===== src/rtl/link_fsm_spw.sv =====
// link_fsm_spw: SpaceWire link-level start-up state machine.
// Sequences receiver reset and transmitter NULL/FCT enables up to RUN.
module link_fsm_spw #(
  parameter int CNT_6U4  = 640,
  parameter int CNT_12U8 = 1280,
  parameter int CNT_DISC = 85
) (
  input  logic       pclk,
  input  logic       reset,
  input  logic       link_start,
  input  logic       link_disable,
  input  logic       auto_start,
  input  logic       rx_error,
  input  logic       rx_got_bit,
  input  logic       rx_got_null,
  input  logic       rx_got_fct,
  input  logic       rx_got_nchar,
  input  logic       rx_got_time_code,
  input  logic       rx_credit_error,
  output logic       rx_resetn,
  output logic       enable_tx,
  output logic       send_null_tx,
  output logic       send_fct_tx,
  output logic       link_up,
  output logic [2:0] fsm_state
);

  typedef enum logic [2:0] {
    ERROR_RESET = 3'd0,
    ERROR_WAIT  = 3'd1,
    READY       = 3'd2,
    STARTED     = 3'd3,
    CONNECTING  = 3'd4,
    RUN         = 3'd5
  } state_t;

  state_t      state;
  state_t      state_nxt;
  logic [11:0] timer;
  logic [11:0] dc_cnt;
  logic        dc_armed;
  logic        got_null_flag;
  logic        disconnect;
  logic        err_ev;
  logic        unexp_ev;
  logic        t_6u4;
  logic        t_12u8;
  logic        start_req;

  assign disconnect = dc_armed && (dc_cnt == 12'(CNT_DISC));
  assign err_ev     = rx_error | disconnect | rx_credit_error;
  assign unexp_ev   = rx_got_fct | rx_got_nchar | rx_got_time_code;
  assign t_6u4      = timer == 12'(CNT_6U4 - 1);
  assign t_12u8     = timer == 12'(CNT_12U8 - 1);
  assign start_req  = !link_disable &
                      (link_start | (auto_start & got_null_flag));

  always_ff @(posedge pclk or posedge reset) begin
    if (reset) state <= ERROR_RESET;
    else       state <= state_nxt;
  end

  // Error exits are tested first so they win over progress and timeout.
  always_comb begin
    state_nxt = ERROR_RESET;
    case (state)
      ERROR_RESET:
        state_nxt = t_6u4 ? ERROR_WAIT : ERROR_RESET;
      ERROR_WAIT:
        if (err_ev | unexp_ev) state_nxt = ERROR_RESET;
        else if (t_12u8)       state_nxt = READY;
        else                   state_nxt = ERROR_WAIT;
      READY:
        if (err_ev | unexp_ev) state_nxt = ERROR_RESET;
        else if (start_req)    state_nxt = STARTED;
        else                   state_nxt = READY;
      STARTED:
        if (err_ev | unexp_ev)                  state_nxt = ERROR_RESET;
        else if (got_null_flag | rx_got_null)   state_nxt = CONNECTING;
        else if (t_12u8)                        state_nxt = ERROR_RESET;
        else                                    state_nxt = STARTED;
      CONNECTING:
        if (err_ev | rx_got_nchar | rx_got_time_code)
          state_nxt = ERROR_RESET;
        else if (rx_got_fct) state_nxt = RUN;
        else if (t_12u8)     state_nxt = ERROR_RESET;
        else                 state_nxt = CONNECTING;
      RUN:
        if (err_ev | link_disable) state_nxt = ERROR_RESET;
        else                       state_nxt = RUN;
      default:
        state_nxt = ERROR_RESET;
    endcase
  end

  always_comb begin
    rx_resetn    = state != ERROR_RESET;
    enable_tx    = state inside {STARTED, CONNECTING, RUN};
    send_null_tx = state inside {STARTED, CONNECTING, RUN};
    send_fct_tx  = state inside {CONNECTING, RUN};
    link_up      = state == RUN;
    fsm_state    = state;
  end

  always_ff @(posedge pclk or posedge reset) begin
    if (reset)                   timer <= '0;
    else if (state_nxt != state) timer <= '0;
    else                         timer <= timer + 12'd1;
  end

  always_ff @(posedge pclk or posedge reset) begin
    if (reset)
      got_null_flag <= 1'b0;
    else if (state == ERROR_RESET || state_nxt == ERROR_RESET)
      got_null_flag <= 1'b0;
    else if (rx_got_null)
      got_null_flag <= 1'b1;
  end

  // Counter saturates at CNT_DISC so disconnect stays asserted.
  always_ff @(posedge pclk or posedge reset) begin
    if (reset) begin
      dc_cnt   <= '0;
      dc_armed <= 1'b0;
    end else if (state == ERROR_RESET || state_nxt == ERROR_RESET) begin
      dc_cnt   <= '0;
      dc_armed <= 1'b0;
    end else if (rx_got_bit) begin
      dc_cnt   <= '0;
      dc_armed <= 1'b1;
    end else if (dc_armed && !disconnect) begin
      dc_cnt   <= dc_cnt + 12'd1;
    end
  end

endmodule

===== config.mk =====
export PLATFORM = ihp-sg13g2
export DESIGN_NAME = link_fsm_spw
export DESIGN_NICKNAME = d
export VERILOG_FILES = /design/src/rtl/link_fsm_spw.sv
export SDC_FILE = /design/constraint.sdc
export NUM_CORES = 1
export LEC_CHECK = 0
export ABC_AREA = 1
export BUFFER_PORTS_ARGS = -buffer_cell sg13g2_buf_2
export CORE_MARGIN = 20
export CORE_UTILIZATION = 54
export CTS_CLUSTER_DIAMETER = 50
export CTS_CLUSTER_SIZE = 6
export DETAILED_ROUTE_END_ITERATION = 10
export PLACE_DENSITY = 0.81
export SETUP_SLACK_MARGIN = 0.1
export SLEW_MARGIN = 25
export SYNTH_ARGS = -nofsm -noshare
export SYNTH_HDL_FRONTEND = slang
export SYNTH_SLANG_ARGS = --single-unit

===== constraint.sdc =====
create_clock -name pclk -period 1.7 [get_ports pclk]
set_input_delay 0.17 -clock pclk [delete_from_list [all_inputs] [get_ports pclk]]
set_output_delay 0.17 -clock pclk [all_outputs]
set_load 0.05 [all_outputs]

# Yosys cells after proc, flatten, opt, wreduce, memory -nomap -nowiden
# Index checks and enable logic that the tools add are counted.
# W data, S select, Z words.
# op_classes
add_sub_neg,2
mux,21
eq_ne,9
n_bitwise,12
n_reduce_logical,13
# op_table
operator,count
$mux W12,4
$add A12 B1 Y12 const B,2
$mux W3,6
$pmux W3 S6,1
$eq A12 B10 Y1 const B,1
$eq A12 B11 Y1 const B,1
$eq A12 B7 Y1 const B,1
$or A1 B1 Y1,10
$reduce_bool A3 Y1,3
$mux W2,4
$eq A3 B2 Y1 const B,2
$eq A3 B3 Y1 const B,2
$logic_not A3 Y1,2
$mux W1,6
$reduce_bool A2 Y1,3
$eq A3 B1 Y1 const B,1
$ne A3 B3 Y1,1
$and A1 B1 Y1,2
$logic_and A1 B1 Y1,2
$logic_not A1 Y1,2
$logic_or A1 B1 Y1,1
# word_totals
elab_cells,62
reg_bits,29
input_bits,12
output_inout_bits,8

# Longest topological paths before layout
# logic_depth
ltp_word,11
mapped_depth,15
mapped_depth_nobuf,14

# Worst setup path after synthesis
# No wires, ideal clock.
# synth_timing
kind,reg2reg
startpoint,"reg state[0], in the netlist fsm_state[0]"
endpoint,reg dc_cnt[11]
arrival_time_ns,1.769
path_buffers,1
setup_slack_ns,-0.188
path_stages_with_launch,12
setup_time_ns,0.119
cell_sequence,dfrbpq_1 > inv_1 > nor3_1 > nand3_1 > nor2_1 > nor2_1 > nand3_1 > nor2_2 > nand2_2 > nand3_1 > buf_8 > nor2_2
# synth_between
elab_chain_len,5
elab_cells_between_ends,11
classes_between,eq/ne: 5; mux: 2; reduce/logical: 4
# synth_rtl
item,line,text
start: declaration,37,state_t state;
start signal: assignment,60,else state <= state_nxt;
$eq A3 B3 Y1 (*),n/a,
via link_up,24,"output logic link_up,"
$pmux W3 S6 (*),66,case (state)
via state_nxt[2],38,state_t state_nxt;
$logic_not A3 Y1 (*),125,end else if (state == ERROR_RESET || state_nxt == ERROR_RESET) begin
$logic_or A1 B1 Y1 (*),125,
$reduce_bool A3 Y1 (no source line) / $mux W12 (equally long branches),n/a,
end signal: assignment,132,dc_cnt <= dc_cnt + 12'd1;
end: declaration,40,logic [11:0] dc_cnt;
# Mark *: on every way through the listed nets, which the timed path passes. The rest lies on a longest branch.
# A chain may end at the register's enable or synchronous reset.

# Worst setup path in the final report
# layout_timing
startpoint,reg timer[0]
endpoint,reg timer[3]
# layout_between
elab_chain_len,7
elab_cells_between_ends,15
classes_between,add/sub: 1; eq/ne: 3; mux: 11
# layout_rtl
item,line,text
start: declaration,39,logic [11:0] timer;
start signal: assignment,108,else timer <= timer + 12'd1;
$eq A12 B11 Y1,54,assign t_12u8 = timer == 12'(CNT_12U8 - 1);
$mux W2 / $mux W3 (equally long branches),"80, 86",
"$mux W3, on equally long branches","79, 85",
"$mux W3, on equally long branches","78, 83",
$pmux W3 S6,66,
$ne A3 B3 Y1,107,else if (state_nxt != state) timer <= '0;
$mux W12 (*),107,
# Every way passes the cells marked *; elsewhere a longest branch is shown, timed or not.

==> impl_metrics.prom <==
# TYPE chip_impl_metric gauge
chip_impl_metric{name="worst-endpoint-required",unit="ns"} 1.79
chip_impl_metric{name="clk-insertion-delay-late",unit="ns"} 0.22
chip_impl_metric{name="synthDominantCellAreaShare",unit=""} 0.4625
chip_impl_metric{name="std_cell_rows",unit=""} 19
chip_impl_metric{name="layout_min_cycle_time",unit="ns"} 1.495
chip_impl_metric{name="fraction_of_layout_instances_using_a_drive_strength_above_1",unit=""} 0.3333
chip_impl_metric{name="max-vdd-ir-drop",unit="mV"} 4.386
chip_impl_metric{name="grt_usage",unit=""} 0.05477
chip_impl_metric{name="post_dp_cell_area",unit="mm^2"} 0.003319
chip_impl_metric{name="syn2layout_area_growth",unit="%"} 18.61
chip_impl_info{name="status",value="complete, no violations"} 1
chip_impl_metric{name="final_min_period_over_clock_period",unit=""} 0.8795
chip_impl_metric{name="number_of_filler_cells_placed_in_the_layout",unit=""} 278
chip_impl_metric{name="fin_tns_setup",unit="ns"} 0
chip_impl_metric{name="ys_warn_count",unit=""} 1
chip_impl_metric{name="dr_total_vias",unit=""} 1405
chip_impl_metric{name="final.hold.worst_slack",unit="ns"} 0.1465
chip_impl_metric{name="globalplace.congestion",unit=""} 0.4619
chip_impl_info{name="final_cell_mix",value="sg13g2_buf_1 (25), sg13g2_dfrbpq_1 (25), sg13g2_inv_1 (24)"} 1
chip_impl_metric{name="timing.final.setup_violations",unit=""} 0
chip_impl_metric{name="die_width",unit="um"} 115.4
chip_impl_info{name="critical_path_class",value="flop to flop"} 1
chip_impl_metric{name="maxSlewHeadroom",unit=""} 0.9101
chip_impl_metric{name="yosysSeqAreaShare",unit=""} 0.4625
chip_impl_metric{name="floorplan.initialDensity",unit=""} 0.5712
chip_impl_metric{name="cts_made_buffers",unit=""} 9
chip_impl_metric{name="globalRoute.totalOverflow",unit=""} 0
chip_impl_metric{name="number_of_input_and_output_port_buffers_inserted",unit=""} 19
chip_impl_metric{name="antenna_found_initial",unit=""} 0
chip_impl_metric{name="route.detailed.drc",unit=""} 0
chip_impl_metric{name="syn_inst",unit=""} 196
chip_impl_metric{name="synth_seq_cells",unit=""} 29
chip_impl_metric{name="number_of_max_fanout_violations_in_the_final_report",unit=""} 0
chip_impl_info{name="synth_largest_area_cell",value="sg13g2_dfrbpq_1"} 1
chip_impl_metric{name="post_synth_instance_area",unit="mm^2"} 0.003072
chip_impl_metric{name="worstMarginPinSlew",unit="ns"} 0.2254
chip_impl_metric{name="first_global_vias",unit=""} 1404
chip_impl_info{name="root_buffer",value="sg13g2_buf_4"} 1
chip_impl_metric{name="timing_max_transition_violations_final",unit=""} 0
chip_impl_metric{name="worst_clock_skew",unit="ns"} 0.004182
chip_impl_metric{name="timing.critical_path.arrival",unit="ns"} 1.59
chip_impl_info{name="hold_path_class",value="input pin to flop"} 1
chip_impl_metric{name="vias_per_cell",unit=""} 5.510
chip_impl_metric{name="finish.utilization",unit=""} 0.6775
chip_impl_metric{name="cts_sinks",unit=""} 29
chip_impl_metric{name="routedWlPerCell",unit="um"} 19.39
chip_impl_metric{name="final_cell_area",unit="mm^2"} 0.003643
chip_impl_metric{name="power_density",unit="mW/mm^2"} 439.4
chip_impl_metric{name="synth.net_count",unit=""} 208
chip_impl_metric{name="nets",unit=""} 263
chip_impl_metric{name="cap_violations",unit=""} 0
chip_impl_metric{name="timing.critical_path.fanout_max",unit=""} 5
chip_impl_metric{name="drt_pre_antenna_iters",unit=""} 4
chip_impl_metric{name="floorplan.die_area",unit="mm^2"} 0.01332
chip_impl_metric{name="h-tree-depth",unit=""} 3
chip_impl_metric{name="clk_pin_slew_worst_paths",unit="ns"} 0.04
chip_impl_metric{name="total_leakage_power",unit="nW"} 125.5
chip_impl_metric{name="tap_cells",unit=""} 0
chip_impl_metric{name="ant_nets",unit=""} 0
chip_impl_metric{name="detailed_placer_s_ending_hpwl",unit="mm"} 3.726
chip_impl_info{name="tritoncts_clock_tree",value="built"} 1
chip_impl_metric{name="floorplan.io_pins",unit=""} 20
chip_impl_metric{name="timing_hold_violations_final",unit=""} 0
chip_impl_metric{name="syn_avg_cell_area",unit="um^2"} 15.67
chip_impl_info{name="synthTopCellsByArea",value="sg13g2_dfrbpq_1 (46%), sg13g2_xnor2_1 (6.6%), sg13g2_nor3_2 (5.8%)"} 1
chip_impl_metric{name="final_antenna_diode_count",unit=""} 0
chip_impl_metric{name="max-clock-path-buffers",unit=""} 2
chip_impl_metric{name="synth_cell_types",unit=""} 22
chip_impl_metric{name="dr.first_iter.drc_count",unit=""} 58
chip_impl_info{name="setup.worst_path.end_class",value="flop"} 1
chip_impl_info{name="rsz0062_at_grt",value="true"} 1
chip_impl_info{name="startpoint_type",value="flop"} 1
chip_impl_metric{name="core-area",unit="mm^2"} 0.005378
chip_impl_metric{name="grt_first_pass_wirelength",unit="mm"} 8.193
chip_impl_metric{name="pin_count_of_the_biggest_net_entering_global_routing",unit=""} 9
chip_impl_metric{name="die_y",unit="um"} 115.4
chip_impl_metric{name="wl",unit="mm"} 4.945
chip_impl_metric{name="max_freq",unit="GHz"} 0.6688
## logic make-up after synthesis
group / after synthesis / share of synthesized area
AO/OA/AOI/OAI: 7 / 0.02125
XOR/XNOR: 19 / 0.08978
buffers and inverters: 26 / 0.06556
flip-flops: 29 / 0.4625
AND/OR/NAND/NOR: 115 / 0.3609
## synth_stat cells
cell type,n
sg13g2_nor2b_1,5
sg13g2_nor2_1,21
sg13g2_xor2_1,5
sg13g2_nor4_1,1
sg13g2_nor3_2,11
sg13g2_nand2_1,17
sg13g2_nand3_1,17
sg13g2_a22oi_1,1
sg13g2_nand2_2,11
sg13g2_buf_1,1
sg13g2_inv_1,21
sg13g2_nand4_1,3
sg13g2_o21ai_1,1
sg13g2_buf_8,2
sg13g2_buf_4,1
sg13g2_nor2_2,15
sg13g2_xnor2_1,14
sg13g2_nor3_1,10
sg13g2_nand2b_1,4
sg13g2_dfrbpq_1,29
sg13g2_a21oi_1,5
sg13g2_inv_8,1
## report_power, final
group	internal, mW	switching [mW]
clock network	0.218	0.170
registers	1.03	0.0337
logic	0.0810	0.0683
## state kept, by name, indices dropped and copies added (netlist names)
register / count
dc_armed: 1
dc_cnt: 12
fsm_state: 3
got_null_flag: 1
timer: 12
## worst max-delay path: stages (launching register included)
cell,delay (ns)
sg13g2_dfrbpq_2,0.20
sg13g2_nand2_2,0.07
sg13g2_nor2_2,0.08
sg13g2_nand3_1,0.11
sg13g2_nor2_2,0.09
sg13g2_nand2_2,0.07
sg13g2_buf_2,0.11
sg13g2_nor3_2,0.11
sg13g2_a21oi_2,0.10
sg13g2_nand3_1,0.05
sg13g2_nand3_1,0.14
sg13g2_buf_4,0.14
sg13g2_nor3_2,0.10
## worst paths after layout
check	start	endpoint	slack (ns)	cells after the start
setup / recovery	timer[0]$_DFF_PP0_	timer[3]$_DFF_PP0_	0.20	12
hold reg to reg	timer[0]$_DFF_PP0_	timer[0]$_DFF_PP0_	0.27	1
hold / removal	rx_got_bit	dc_armed$_DFFE_PP0P_	0.15	3
setup reg to reg	timer[0]$_DFF_PP0_	timer[3]$_DFF_PP0_	0.20	12
min in group asynchronous	reset	timer[0]$_DFF_PP0_	0.20	2
max in group asynchronous	reset	dc_cnt[2]$_DFFE_PP0P_	1.01	4
## final cells by class
class	instances	area (um^2)	share of cell area
inverter	22	132.5	0.03635
clock inverter	3	16.33	0.004482
timing repair buffer	48	426.4	0.1170
multi-input combinational	141	1488	0.4084
sequential	29	1428	0.3919
clock buffer	12	152.4	0.04183
## timing repair
item | in CTS | in global routing
hold buffers | 0 | 0
pin swaps | 4 | 5
resized for setup | 10 | 8
setup endpoints to repair | 21 | 24
setup buffers | 4 | 9
## routing by layer
layer,vias to the layer above,part of all wire,GRT usage,wire (um)
Metal4,0,0.042,0,209
Metal1,763,-,-,-
Metal2,608,0.60,0.1528,2959
Metal5,-,0,0,0
Metal3,34,0.36,0.07638,1777
## through the flow
| stage | worst slack, ns | power, mW | cells |
|---|---|---|---|
| 2_1_floorplan | 0.1901 | 1.185 | 196 |
| 3_3_place_gp | 0.06835 | 1.211 | 227 |
| 3_5_place_dp | 0.02849 | 1.217 | 227 |
| 4_1_cts | 0.1202 | 1.608 | 246 |
| 5_1_grt | 0.06864 | 1.662 | 255 |
| 6_report | 0.2049 | 1.601 | 255 |
(Power assumes the default switching activity.)
